`src/rtl/pwm_ramp.sv`:
```
// pwm_ramp
// ---------------------------------------------------------------------------
// Front end of the PWM generator. It turns a signed speed command into an
// unsigned duty word plus a direction bit. Duty changes by at most `step` per
// ramp tick. On a direction reversal, duty ramps down to zero, stays at zero
// for a dwell period, then dir flips and duty ramps up again.
//
// Parameters:
//   nbits         duty width (must match the PWM generator)
//   step          duty change per ramp tick, 1 .. 2**nbits-1
//   ramp_div      clk cycles per ramp tick, >= 1
//   reverse_dwell ramp ticks at zero duty before dir flips, >= 0
//
// Ports:
//   clk        system clock
//   rst        synchronous reset, active-high
//   en         enable; low forces duty to 0 and parks the FSM in IDLE
//   target     signed two's-complement speed command, sampled every cycle
//   duty       registered unsigned duty word to the PWM generator
//   dir        registered direction, 0 = forward, 1 = reverse
//   at_target  duty and dir match the command
//   fsm_state  debug view of the FSM: 0 = IDLE, 1 = RUN, 2 = DWELL
// ---------------------------------------------------------------------------
module pwm_ramp #(
  parameter int nbits         = 10,
  parameter int step          = 8,
  parameter int ramp_div      = 4800,
  parameter int reverse_dwell = 10
) (
  input  logic             clk,
  input  logic             rst,
  input  logic             en,
  input  logic [nbits:0]   target,
  output logic [nbits-1:0] duty,
  output logic             dir,
  output logic             at_target,
  output logic [1:0]       fsm_state
);

  // Refuse to build with a prescaler or step that could never make progress.
  if (ramp_div < 1 || step < 1) begin : g_param_check
    $fatal(1, "pwm_ramp: ramp_div and step must both be >= 1");
  end

  localparam int pw = (ramp_div > 1) ? $clog2(ramp_div) : 1;
  localparam int dw = (reverse_dwell > 0) ? $clog2(reverse_dwell + 1) : 1;

  localparam logic [pw-1:0]    presc_last = pw'(ramp_div - 1);
  localparam logic [dw-1:0]    dwell_load = dw'(reverse_dwell);
  localparam logic [nbits-1:0] step_n     = nbits'(step);
  localparam logic [nbits:0]   step_w     = (nbits + 1)'(step);

  typedef enum logic [1:0] {
    IDLE  = 2'd0,
    RUN   = 2'd1,
    DWELL = 2'd2
  } state_t;

  state_t           state, state_next;
  logic [nbits-1:0] duty_next;
  logic             dir_next;
  logic [dw-1:0]    dwell, dwell_next;
  logic [pw-1:0]    presc;
  logic             tick;

  // -------------------------------------------------------------------------
  // Command decode
  // -------------------------------------------------------------------------
  logic             t_dir;
  logic [nbits:0]   abs_w;
  logic [nbits-1:0] t_mag;
  logic             reversal;

  always_comb begin
    t_dir = target[nbits];
    abs_w = t_dir ? (~target + 1'b1) : target;
    // Only the most negative command has its top bit set after negation.
    t_mag = abs_w[nbits] ? {nbits{1'b1}} : abs_w[nbits-1:0];
    reversal = (t_mag != '0) && (t_dir != dir);
  end

  // -------------------------------------------------------------------------
  // Ramp prescaler: tick is high for one cycle every ramp_div enabled cycles.
  // -------------------------------------------------------------------------
  assign tick = en && (presc == presc_last);

  always_ff @(posedge clk) begin
    if (rst || !en) begin
      presc <= '0;
    end else if (tick) begin
      presc <= '0;
    end else begin
      presc <= presc + 1'b1;
    end
  end

  // -------------------------------------------------------------------------
  // Slew arithmetic, done one bit wider than duty so duty+step cannot wrap.
  // -------------------------------------------------------------------------
  logic [nbits:0]   duty_w, mag_w, up_sum;
  logic [nbits-1:0] up_val, down_val, rev_val;

  always_comb begin
    duty_w   = {1'b0, duty};
    mag_w    = {1'b0, t_mag};
    up_sum   = duty_w + step_w;
    up_val   = (up_sum > mag_w) ? t_mag : up_sum[nbits-1:0];
    // Step down only if that does not undershoot the commanded magnitude.
    down_val = (duty_w >= (mag_w + step_w)) ? (duty - step_n) : t_mag;
    // Ramp toward zero ahead of a reversal.
    rev_val  = (duty_w > step_w) ? (duty - step_n) : '0;
  end

  // -------------------------------------------------------------------------
  // FSM next state and datapath updates
  // -------------------------------------------------------------------------
  always_comb begin
    state_next = state;
    duty_next  = duty;
    dir_next   = dir;
    dwell_next = dwell;

    if (!en) begin
      state_next = IDLE;
      duty_next  = '0;
      dwell_next = '0;
    end else begin
      unique case (state)
        IDLE: begin
          state_next = RUN;
        end

        RUN: begin
          if (tick) begin
            if (reversal) begin
              if (duty != '0) begin
                duty_next = rev_val;
              end else begin
                state_next = DWELL;
                dwell_next = dwell_load;
              end
            end else if (duty < t_mag) begin
              duty_next = up_val;
            end else if (duty > t_mag) begin
              duty_next = down_val;
            end
          end
        end

        DWELL: begin
          if (tick) begin
            if (!reversal) begin
              // Command came back to the current direction (or to zero).
              state_next = RUN;
            end else if (dwell == '0) begin
              // Duty is zero throughout the dwell, so dir may flip here.
              dir_next   = t_dir;
              state_next = RUN;
            end else begin
              dwell_next = dwell - 1'b1;
            end
          end
        end

        default: begin
          state_next = IDLE;
          duty_next  = '0;
          dwell_next = '0;
        end
      endcase
    end
  end

  always_ff @(posedge clk) begin
    if (rst) begin
      state <= IDLE;
      duty  <= '0;
      dir   <= 1'b0;
      dwell <= '0;
    end else begin
      state <= state_next;
      duty  <= duty_next;
      dir   <= dir_next;
      dwell <= dwell_next;
    end
  end

  // -------------------------------------------------------------------------
  // Status outputs
  // -------------------------------------------------------------------------
  assign at_target = (state == RUN) && en && (duty == t_mag) &&
                     ((t_dir == dir) || (t_mag == '0));
  assign fsm_state = state;

endmodule

```
`config.mk`:
```
export PLATFORM = asap7
export DESIGN_NAME = pwm_ramp
export DESIGN_NICKNAME = d
export VERILOG_FILES = /design/src/rtl/pwm_ramp.sv
export SDC_FILE = /design/constraint.sdc
export NUM_CORES = 1
export LEC_CHECK = 0
export ABC_CLOCK_PERIOD_IN_PS = 1770
export BUFFER_PORTS_ARGS = -buffer_cell BUFx4_ASAP7_75t_R
export CORE_ASPECT_RATIO = 0.9
export CORE_UTILIZATION = 68
export CORNER = WC
export CTS_BUF_LIST = BUFx8_ASAP7_75t_R
export CTS_CLUSTER_DIAMETER = 40
export DETAILED_ROUTE_END_ITERATION = 10
export MAX_ROUTING_LAYER = M5
export PLACE_DENSITY = 0.95
export SLEW_MARGIN = 5
export SYNTH_ARGS = -nofsm -noshare
export SYNTH_HDL_FRONTEND = slang
export SYNTH_SLANG_ARGS = --single-unit
```
`constraint.sdc`:
```
# times in ps, capacitances in fF
create_clock -name clk -period 1770 [get_ports clk]
set_clock_uncertainty 10 [all_clocks]
set_input_delay 177 -clock clk [delete_from_list [all_inputs] [get_ports clk]]
set_output_delay 177 -clock clk [all_outputs]
set_load 2 [all_outputs]
```
# Yosys cells after proc, flatten, opt, wreduce, memory -nomap -nowiden
# Index checks and enable logic that the tools add are counted.
# Widths: inputs -> output; s select.
# classes
add_sub_neg	6
reduce_logical	20
bitwise_logic	4
n_eq_ne	15
order_cmp	5
mux	25
# op_table
op	n
$mux 10	9
$mux 4	6
$add 10x4->11 const B	2
$pmux 10 s2	1
$reduce_bool 10->1	2
$add 13x1->13 const B	1
$eq 13x13->1 const B	1
$mux 2	6
$ne 2x2->1 const B	6
$pmux 4 s3	1
$add 11x1->11 const B	1
$ge 10x11->1	1
$gt 11x10->1	1
$mux 11	1
$not 11->11	1
$eq 10x10->1	1
$gt 10x10->1	1
$gt 10x4->1 const B	1
$logic_not 10->1	1
$lt 10x10->1	1
$reduce_and 5->1	2
$sub 10x4->10 const B	1
$reduce_and 7->1	1
$ne 3x3->1 const B	2
other kinds (15)	24
# totals
inputBits	14
wordCells	80
regBits	30

# Logic depth before layout (Yosys ltp)
# Gate-level depths: netlist of the first run.
# depth
ltp_word	12
ltp_mapped	14

# Worst setup path after synthesis of the first run
# OpenSTA, ideal clock, no wires.
# synth_path
path_type	input -> output
from	in target[2]
to	out at_target
stages	11
arrival_ps	675.7
setup_slack_ps	907.3
n_path_buf	4
cell_sequence	BUFx6f OR4x2 BUFx6f OA22x2 AOI22x1 AND4x1 AO21x1 BUFx3 AND2x2 BUFx2 AND3x1
# synth_between
elab_chain_cells	7
elab_cells_between_ends	9
cone_classes	add/sub: 1; eq/ne: 1; mux: 2; bitwise: 1; reduce/logical: 4
# synth_rtl
item	line	text
start, declared	33	input logic [nbits:0] target,
$not 11->11	76	abs_w = t_dir ? (~target + 1'b1) : target;
$add 11x1->11	76	
$mux 11 *	76	
$mux 10 *	78	t_mag = abs_w[nbits] ? {nbits{1'b1}} : abs_w[nbits-1:0];
$eq 10x10->1 or $logic_not 10->1 (tied branches)	191, 192	
$logic_and 1x1->1 or $logic_or 1x1->1 (tied branches)	191, 192	
$logic_and 1x1->1 *	191	assign at_target = (state == RUN) && en && (duty == t_mag) &&
end, declared	36	output logic at_target,
# Every way passes the cells marked *; elsewhere a longest branch is shown, timed or not.

# Worst setup path after layout of the first run
# layout_path
from	in target[1]
to	out at_target
# The elaborated chain is that of the path after synthesis.

==> flow_metrics.py, run 1 <==
metrics = {
    "status": {
        "status": "completed",
    },
    "grt": {
        "grt_max_degree": 23,
        "track_usage_pct": 15.3,
        "grt_pass1_wl_microns": 1830,
        "grt_pass1_vias": 3895,
        "gr-total-overflow": 0,
    },
    "final_layout": {
        "drive_gt1_share_pct": 39.6,
        "syn_to_final_growth_pct": 6.35,
        "final_nets": 468,
        "final_cell_count_no_fill": 515,
        "diodes": 0,
    },
    "timing": {
        "slew_headroom_pct": 35.1,
        "fin_crit_sh_pct": 55.4,
        "tns_ps": 0,
        "finalHoldViolations": 0,
        "worstMarginPinSlew_ps": 208,
        "max_freq_ghz": 1.02,
        "period_needed_ps": 980,
        "final_max_slew_viol_count": 0,
        "holdWs_ps": 91.3,
        "setup_viol": 0,
        "setup_slack_ps": 790,
        "rsz0062_at_grt": "no",
    },
    "place": {
        "post-place-ws_ps": 796,
        "placed_cells": 507,
        "port_buffers": 27,
        "finalWeightedCongestion": 0.702,
        "dp_hpwl_microns": 877,
    },
    "critical_path": {
        "r2r-start": "presc[0]",
        "ff2ff_path_depth": 10,
        "crit_fanout": 14,
        "r2r_slack_ps": 1043,
        "timing.rr.end": "duty[2]",
        "end_kind": "primary output",
        "cp-start-kind": "primary input",
        "path_buf_inv": 2,
        "critPathLaunch": "target[1]",
        "worstPathArrival_ps": 793,
        "path_delay_family": "simple AND/OR/NAND/NOR gates",
        "cp_slowest_stage_delay_ps": 130,
        "crit_chain": "BUFx4 > OR4x2 > NOR2x1 > AOI211x1 > AOI211x1 > AND4x1 > AND4x1 > AND3x1 > BUFx4",
        "cp_slowest_cell": "AOI211x1",
        "worstSetupPathType": "in -> out",
        "cp.required_ps": 1583,
    },
    "cts": {
        "cts_resized": 0,
        "root_buffer": "BUFx8",
        "clock_latency_ps": 67,
        "cts_tree": "built",
        "cts_hold_buf": 0,
        "clock_path_buffers": 2,
        "path_clk_slew_ps": 20,
        "cts_max_level": 2,
        "cts_made_buffers": 5,
        "postCtsSetupBuffers": 0,
        "cts.sinks": 30,
    },
    "synth": {
        "syn_nets": 459,
        "syn-cell-area_sq_um": 53.8,
        "synth_seq_cells": 30,
        "ys_types": 48,
        "synthArstFlopShare_pct": 0,
        "synth_most_common_cell": "AND3x1",
        "yosysSeqAreaShare_pct": 16.3,
        "synthTopCellsByCount": "AND3x1 (35), AND2x2 (34), DFFHQNx1 (30)",
        "yosysTopAreaCell": "DFFHQNx1",
        "synth_top_area_share_pct": 16.3,
        "synth_ff_type": "DFFHQNx1",
        "yosysWarnings": 1,
        "syn_inst": 445,
        "syn_avg_cell_area_sq_um": 0.121,
        "synthTopCellsByArea": "DFFHQNx1 (16%), XNOR2x2 (6.9%), AND3x1 (5.7%)",
    },
    "flow_run": {
        "maxCapViolCount": 0,
    },
    "floorplanning": {
        "dieArea_sq_um": 119,
        "coreArea_sq_um": 75.7,
        "die_h_microns": 10.4,
        "row_count": 30,
        "top_level_ports": 28,
        "dieWidth_microns": 11.4,
        "start_util_pct": 71.1,
    },
    "worst_hold_path": {
        "holdCritPathClass": "reg -> reg",
        "worstHoldPathCells": 2,
        "min_to": "presc[5]",
        "hp-start": "presc[5]",
    },
    "drt": {
        "routed_via_density": 8.46,
        "routed-wl-m3_microns": 556,
        "wirelength_microns": 1130,
        "top_layer": "M5",
        "vias": 4356,
        "drt-wirelength-per-cell_microns": 2.19,
        "ant_nets": 0,
        "drc": 0,
        "wl_m4_microns": 155,
        "wl_m2_microns": 397,
        "drtIter0Drc": 102,
        "firstDrtPassIters": 4,
    },
    "power": {
        "leakagePower_nw": 761,
        "power_uw": 42.7,
        "irDropWorstVdd_uv": 333,
        "powerDensity_nw_per_um2": 747,
    },
}
-- sequential cells by signal, summed over array words and instances, names as in the netlist --
| signal | count |
|---|---|
| dir | 1 |
| duty | 10 |
| dwell | 4 |
| fsm_state | 2 |
| presc | 13 |
-- metal layers --
layer / GRT usage, % / vias to the layer above
M7: - / -
M6: - / 0
M5: 1.82 / 0
M4: 2.96 / 33
M3: 23.0 / 373
M2: 29.4 / 2291
M1: - / 1659
-- how the worst max path moves through the flow --
| stage | to | slack (ps) | cells past startpoint |
|---|---|---|---|
| after global routing | at_target | 768 | 9 |
| after floorplan | at_target | 907 | 11 |
| after detailed placement | at_target | 796 | 9 |
| after CTS | at_target | 795 | 9 |
| final | at_target | 790 | 9 |
| after global placement | at_target | 807 | 9 |
-- metrics by stage --
| stage | utilization (%) | cell area, sq um |
|---|---|---|
| 2_1_floorplan | - | 53.8 |
| 3_3_place_gp | 74.0 | 56.0 |
| 3_5_place_dp | 74.0 | 56.0 |
| 4_1_cts | 75.6 | 57.2 |
| 5_1_grt | 75.6 | 57.2 |
| 6_report | 75.6 | 57.2 |
-- cell usage in the layout (no fill, tap or decap), types with 3 or more instances in the layout --
cell,Yosys,final
XOR2x2,8,8
DFFHQNx1,30,30
OA31x2,11,11
AOI22x1,4,4
OAI21x1,14,14
AOI21x1,9,9
OA211x2,15,15
NOR2x1,17,17
OR3x1,26,26
BUFx4,0,27
AO221x1,13,13
OR4x1,12,12
AO211x2,5,5
OA221x2,3,3
AND4x1,9,9
AND5x1,5,5
AOI211x1,5,5
AO21x1,26,26
XNOR2x2,23,23
NAND2x1,29,29
AND2x2,34,34
BUFx8,0,6
AND3x1,35,35
OA21x2,20,20
AO32x1,3,3
INVx1,28,28
OR2x2,9,9
-- layout make-up --
cell class              count  area [sq um]
clock buffers               6          1.05
clock inverters             2         0.146
fillers                   342          18.5
inverters                  29          1.28
multi-input cells         361          41.5
flip-flops and latches     30          8.75
well taps                  60          1.75
repair buffers             27          2.76
-- worst reg2reg max path, stage delays in order (launching register included) --
cell,delay [ps]
DFFHQNx1,100
OR3x1,69
OR2x2,49
OR3x1,65
OR3x1,90
AO21x1,49
AO21x1,44
AOI21x1,61
AND2x2,62
AND5x1,69
OA31x2,41
-- power by group --
| group | leakage [nW] | total (mW) | internal (mW) | switching [mW] |
|---|---|---|---|---|
| clock network | 21.9 | 0.0154 | 0.00933 | 0.00604 |
| logic | 663 | 0.0112 | 0.00491 | 0.00567 |
| registers | 75.8 | 0.0161 | 0.0159 | 0.000112 |
-- cells by family after synthesis --
group                    Yosys count  synth area share (%)
AND/OR/NAND/NOR                  189                  33.0
adder cells (fa/ha/maj)            2                 0.488
AO/OA/AOI/OAI                    138                  34.0
buffers and inverters             54                  6.64
flip-flops                        30                  16.3
XOR/XNOR                          32                  9.57
No activity file was read; power rests on OpenSTA's default activity.
==> run 2, diff against run 1 <==
--- a/config.mk
+++ b/config.mk
@@ -5,10 +5,10 @@
 export SDC_FILE = /design/constraint.sdc
 export NUM_CORES = 1
 export LEC_CHECK = 0
-export ABC_CLOCK_PERIOD_IN_PS = 1770
+export ABC_CLOCK_PERIOD_IN_PS = 980
 export BUFFER_PORTS_ARGS = -buffer_cell BUFx4_ASAP7_75t_R
 export CORE_ASPECT_RATIO = 0.9
-export CORE_UTILIZATION = 68
+export CORE_UTILIZATION = 63
 export CORNER = WC
 export CTS_BUF_LIST = BUFx8_ASAP7_75t_R
 export CTS_CLUSTER_DIAMETER = 40
==> constraint.sdc (replaced) <==
# times in ps, capacitances in fF
create_clock -name clk -period 980 [get_ports clk]
set_clock_uncertainty 10 [all_clocks]
set_input_delay 98 -clock clk [delete_from_list [all_inputs] [get_ports clk]]
set_output_delay 98 -clock clk [all_outputs]
set_load 2 [all_outputs]
==> run 2 against run 1 <==
Cell count increased by 0.78%. Die area increased by 6.5%. Register-to-register slack worse by 790 ps. Combinational power is 76% higher. Clock-buffer cell count did not move. Worst hold slack worse by 2.5 ps. Global-route usage shrank 0.99 points. Power up 79%. Cell area rose by 0.20%. First-iteration DRC count down 16%. Critical path depth stayed put.
==> flow_metrics.py, run 2 (same netlist as run 1, synthesis figures left out) <==
metrics = {
    "status": {
        "status": "completed",
    },
    "floorplanning": {
        "dieArea_sq_um": 126,
        "top_level_ports": 28,
        "dieWidth_microns": 11.7,
        "die_h_microns": 10.8,
        "row_count": 32,
        "coreArea_sq_um": 83.5,
        "start_util_pct": 64.4,
    },
    "grt": {
        "grt_max_degree": 23,
        "busiest_layer": "M2",
        "globalRoutem4Util_pct": 2.53,
        "gr-usage-m3_pct": 22.4,
        "grt_pass1_vias": 3912,
        "track_usage_pct": 14.3,
        "gr-total-overflow": 0,
        "grtUsagem2_pct": 26.0,
        "grt_pass1_wl_microns": 1800,
    },
    "cts": {
        "postCtsSetupBuffers": 0,
        "cts.sinks": 30,
        "cts_made_buffers": 5,
        "path_clk_slew_ps": 22,
        "cts_tree": "built",
        "cts_hold_buf": 0,
        "cts_max_level": 2,
        "cts_resized": 0,
        "clock_latency_ps": 67,
        "root_buffer": "BUFx8",
        "clock_path_buffers": 2,
    },
    "final_layout": {
        "largest_reg_flops": 13,
        "finalInstanceArea_sq_um": 57.3,
        "final_nets": 468,
        "top_regs": "presc: 13 flops, duty: 10 flops, dwell: 4 flops",
        "final_cell_mix": "AND3x1 (35), AND2x2 (34), DFFHQNx1 (30), NAND2x1 (29), INVx1 (28)",
        "regMostFlops": "presc",
        "final_cell_count_no_fill": 519,
        "drive_gt1_share_pct": 39.6,
        "syn_to_final_growth_pct": 6.56,
        "final_common_cell": "AND3x1",
        "diodes": 0,
    },
    "place": {
        "finalWeightedCongestion": 0.713,
        "post-place-ws_ps": 104,
        "place_area_sq_um": 56.1,
        "placed_cells": 511,
        "port_buffers": 27,
        "dp_hpwl_microns": 889,
    },
    "timing": {
        "fin_crit_sh_pct": 84.6,
        "worstMarginPinSlew_ps": 214,
        "slew_headroom_pct": 33.0,
        "setup_slack_ps": 151,
        "max_freq_ghz": 1.21,
        "finalHoldViolations": 0,
        "tns_ps": 0,
        "final_max_slew_viol_count": 0,
        "setup_viol": 0,
        "period_needed_ps": 829,
        "rsz0062_at_grt": "no",
    },
    "critical_path": {
        "cp.required_ps": 872,
        "crit_fanout": 14,
        "worstSetupPathType": "in -> out",
        "end_kind": "primary output",
        "cp_slowest_stage_delay_ps": 133,
        "ff2ff_path_depth": 10,
        "r2r_slack_ps": 253,
        "crit_chain": "BUFx4 > OR4x2 > NOR2x1 > AOI211x1 > AOI211x1 > AND4x1 > AND4x1 > AND3x1 > BUFx4",
        "cp_slowest_cell": "AOI211x1",
        "worstPathArrival_ps": 721,
        "cp-start-kind": "primary input",
    },
    "drt": {
        "drt-wirelength-per-cell_microns": 2.17,
        "drc": 0,
        "routed_via_density": 8.22,
        "drtIter0Drc": 86,
        "routed-wl-m3_microns": 548,
        "firstDrtPassIters": 4,
        "wirelength_microns": 1130,
        "ant_nets": 0,
        "vias": 4268,
        "wl_m2_microns": 411,
        "wl_m4_microns": 141,
    },
    "power": {
        "powerDensity_nw_per_um2": 1330,
        "leakagePower_nw": 761,
        "irDropWorstVdd_uv": 882,
    },
    "flow_run": {
        "maxCapViolCount": 0,
    },
    "worst_hold_path": {
        "worstHoldPathCells": 2,
        "holdCritPathClass": "reg -> reg",
    },
}
-- run 2: area by class of cell --
type | count | area (sq um)
inverter | 29 | 1.28
fill | 387 | 26.2
timing repair buffer | 27 | 2.76
sequential | 30 | 8.75
multi-input combinational | 361 | 41.5
tap | 64 | 1.87
clock inverter | 2 | 0.146
clock buffer | 6 | 1.05
-- run 2: power breakdown --
part | internal [mW] | switching (mW) | total, mW
Sequential | 0.0287 | 0.000192 | 0.0290
Combinational | 0.00886 | 0.0102 | 0.0197
Clock | 0.0168 | 0.0108 | 0.0276
Total | 0.0544 | 0.0211 | 0.0763
-- run 2: final timing paths --
| check | from | endpoint |
|---|---|---|
| min reg2reg | presc[5] | presc[5] |
| max reg2reg | presc[0] | duty[2] |
| min | presc[5] | presc[5] |
| max | target[0] | at_target |
-- run 2: worst max-delay path: cells and delay by family --
kind	cells	cell delay (ps)
AND/OR/NAND/NOR	5	364
buffers and inverters	2	86
AO/OA/AOI/OAI	2	168
-- run 2: stage by stage --
stage / hold WS (ps) / power [mW] / util, %
after global placement: 87.5 / 0.0491 / 67.2
after CTS: 89.1 / 0.0761 / 68.6
after global routing: 92.2 / 0.0779 / 68.6
after detailed placement: 88.2 / 0.0494 / 67.2
after floorplan: 84.2 / 0.0469 / -
final: 88.7 / 0.0763 / 68.6
-- run 2: routing by layer --
layer	up-vias	share of wire, %
M1	1658	-
M2	2278	36
M3	310	49
M4	22	13
M5	0	2.4
M6	0	0
M7	-	0
==> run 3, diff against run 2 <==
--- a/config.mk
+++ b/config.mk
@@ -5,7 +5,8 @@
 export SDC_FILE = /design/constraint.sdc
 export NUM_CORES = 1
 export LEC_CHECK = 0
-export ABC_CLOCK_PERIOD_IN_PS = 980
+export ABC_AREA = 1
+export ABC_CLOCK_PERIOD_IN_PS = 780
 export BUFFER_PORTS_ARGS = -buffer_cell BUFx4_ASAP7_75t_R
 export CORE_ASPECT_RATIO = 0.9
 export CORE_UTILIZATION = 63
==> constraint.sdc (replaced) <==
# times in ps, capacitances in fF
create_clock -name clk -period 780 [get_ports clk]
set_clock_uncertainty 10 [all_clocks]
set_input_delay 78 -clock clk [delete_from_list [all_inputs] [get_ports clk]]
set_output_delay 78 -clock clk [all_outputs]
set_load 2 [all_outputs]
==> run 3 against run 2 <==
Flip-flop and latch count unchanged. Clock power up 22%. Worst setup slack worse by 72 ps. Register-to-register slack worse by 120 ps. Non-clock buffer count up 13. Sequential share of layout area down 0.44 points. Cell count up 13%. Area after synthesis down 0.73%. Synthesized cell count up 9.4%. Core utilization up 2.0 points. Critical path depth up 6. Via count down 2.6%. Critical path type unchanged. Critical endpoint unchanged. Largest cell class unchanged.
==> flow_metrics.py, run 3 <==
metrics = {
    "cts": {
        "root_buffer": "BUFx8",
        "path_clk_slew_ps": 21,
        "cts_max_level": 2,
        "clock_path_buffers": 2,
        "cts.sinks": 30,
        "cts_hold_buf": 0,
        "cts_made_buffers": 5,
        "cts_resized": 0,
        "clock_latency_ps": 66,
        "postCtsSetupBuffers": 0,
        "cts_tree": "built",
    },
    "final_layout": {
        "fillers": 394,
        "drive_gt1_share_pct": 28.7,
        "final_util_pct": 70.7,
        "top_regs": "presc: 13 flops, duty: 10 flops, dwell: 4 flops",
        "diodes": 0,
        "syn_to_final_growth_pct": 10.5,
        "regMostFlops": "presc",
        "final_cell_mix": "INVx1 (62), NAND2x1 (60), NOR2x1 (51), AOI21x1 (49), OAI21x1 (44)",
        "largest_reg_flops": 13,
        "final_nets": 536,
        "final_common_cell": "INVx1",
    },
    "grt": {
        "grt_max_degree": 16,
        "gr-total-overflow": 0,
        "grt_pass1_vias": 3939,
        "track_usage_pct": 13.8,
        "grt_pass1_wl_microns": 1770,
    },
    "floorplanning": {
        "die_h_microns": 10.7,
        "coreArea_sq_um": 83.5,
        "row_count": 32,
        "dieWidth_microns": 11.7,
        "dieArea_sq_um": 126,
        "start_util_pct": 63.9,
        "top_level_ports": 28,
    },
    "flow_run": {
        "maxCapViolCount": 0,
    },
    "drt": {
        "drc": 0,
        "vias": 4159,
        "wirelength_microns": 1050,
        "routed_via_density": 7.09,
        "ant_nets": 0,
        "drt-wirelength-per-cell_microns": 1.80,
        "firstDrtPassIters": 4,
        "drtIter0Drc": 49,
    },
    "synth": {
        "yosys.area_share.simple_pct": 39.3,
        "yosysWarnings": 1,
        "syn_nets": 501,
        "synthTopCellsByCount": "INVx1 (61), NAND2x1 (60), NOR2x1 (51)",
        "synth_ff_type": "DFFHQNx1",
        "yosysTopAreaCell": "DFFHQNx1",
        "synth_xor_area_share_pct": 5.71,
        "ys_types": 35,
        "synth_compound_area_share_pct": 30.1,
        "syn_avg_cell_area_sq_um": 0.110,
        "synthArstFlopShare_pct": 0,
        "synth_top_area_share_pct": 16.4,
        "synthAdderAreaFrac_pct": 0.492,
        "yosysSeqAreaShare_pct": 16.4,
        "synth_seq_cells": 30,
        "synthTopCellsByArea": "DFFHQNx1 (16%), AOI21x1 (11%), NAND2x1 (9.8%)",
        "synth_comb_area_leader": "simple AND/OR/NAND/NOR gates",
        "synth_most_common_cell": "INVx1",
        "syn_inst": 487,
        "syn-cell-area_sq_um": 53.4,
    },
    "critical_path": {
        "worstPathArrival_ps": 613,
        "crit_fanout": 10,
        "end_kind": "primary output",
        "cp-start-kind": "primary input",
        "cp.required_ps": 692,
        "r2r_slack_ps": 133,
        "worstSetupPathType": "in -> out",
    },
    "place": {
        "port_buffers": 27,
        "finalWeightedCongestion": 0.687,
        "dp_hpwl_microns": 902,
    },
    "timing": {
        "fin_crit_sh_pct": 89.9,
        "period_needed_ps": 701,
        "setup_viol": 0,
        "max_freq_ghz": 1.43,
        "finalHoldViolations": 0,
        "final_max_slew_viol_count": 0,
        "worstMarginPinSlew_ps": 208,
        "rsz0062_at_grt": "no",
        "slew_headroom_pct": 35.0,
        "tns_ps": 0,
    },
    "worst_hold_path": {
        "holdCritPathClass": "in -> reg",
    },
    "power": {
        "power_uw": 101,
        "irDropWorstVdd_uv": 778,
        "leakagePower_nw": 753,
        "powerDensity_nw_per_um2": 1710,
    },
    "status": {
        "status": "completed",
    },
}
run 3: cell count changes in the layout (fill, tap and decap cells not counted), moves of 22 or more:
cell | before | now
AOI21x1 | 9 | 49
INVx1 | 28 | 62
NOR2x1 | 17 | 51
NAND2x1 | 29 | 60
OAI21x1 | 14 | 44
OR3x1 | 26 | 1
XNOR2x2 | 23 | 1
run 3: cell type report:
| type | count | area (sq um) | area share, % |
|---|---|---|---|
| flip-flops and latches | 30 | 8.75 | 14.8 |
| clock inverters | 2 | 0.102 | 0.173 |
| inverters | 68 | 3.19 | 5.41 |
| repair buffers | 40 | 3.72 | 6.30 |
| multi-input cells | 377 | 40.3 | 68.3 |
| clock buffers | 6 | 1.05 | 1.78 |
| well taps | 64 | 1.87 | 3.16 |
run 3: path summary, 6_finish.rpt:
path | startpoint | to | depth (start not counted)
setup reg to reg | duty[4] | duty[1] | 12
hold / removal | rst | dir | 3
hold reg to reg | dwell[3] | dwell[3] | 1
setup / recovery | target[10] | at_target | 15
run 3: cell families (layout without fill, tap and decap cells):
| family | after synthesis | in the layout |
|---|---|---|
| AND/OR/NAND/NOR | 213 | 213 |
| AO/OA/AOI/OAI | 143 | 143 |
| buffers and inverters | 80 | 116 |
| flip-flops | 30 | 30 |
| XOR/XNOR | 19 | 19 |
| adder cells (fa/ha/maj) | 2 | 2 |
run 3: worst max-delay path, stage by stage:
cell and delay [ps]:
BUFx4 52, INVx8 23, NOR2x2 23, INVx2 18, NOR2x2 22, NAND2x2 56
NAND2x2 27, NOR2x2 29, BUFx2 53, NAND2x1 23, NOR3x1 24, AOI21x1 41
NOR2x2 43, AND4x1 55, BUFx4 40
run 3: layer usage:
layer / GRT usage, % / wire (microns) / up-vias
M1: - / - / 1670
M2: 25.2 / 399 / 2198
M3: 22.1 / 518 / 256
M4: 1.63 / 109 / 35
M5: 2.18 / 26 / 0
M6: - / 0 / 0
M7: - / 0 / -
run 3: where the power goes:
part | internal (mW) | leakage, nW | switching [mW]
Sequential | 0.0362 | 75.8 | 0.000258
Combinational | 0.0112 | 656 | 0.0188
Clock | 0.0208 | 20.9 | 0.0129
Total | 0.0682 | 753 | 0.0319
run 3: metrics by stage:
step           cell area [sq um]  setup slack, ps  std cells  hold slack, ps
2_1_floorplan               53.4             96.2        487            69.3
3_3_place_gp                57.9             42.9        579            71.9
3_5_place_dp                57.9             21.7        579            73.9
4_1_cts                     59.0             79.1        587            48.5
5_1_grt                     59.0             55.9        587            49.1
6_report                    59.0             79.1        587            47.8
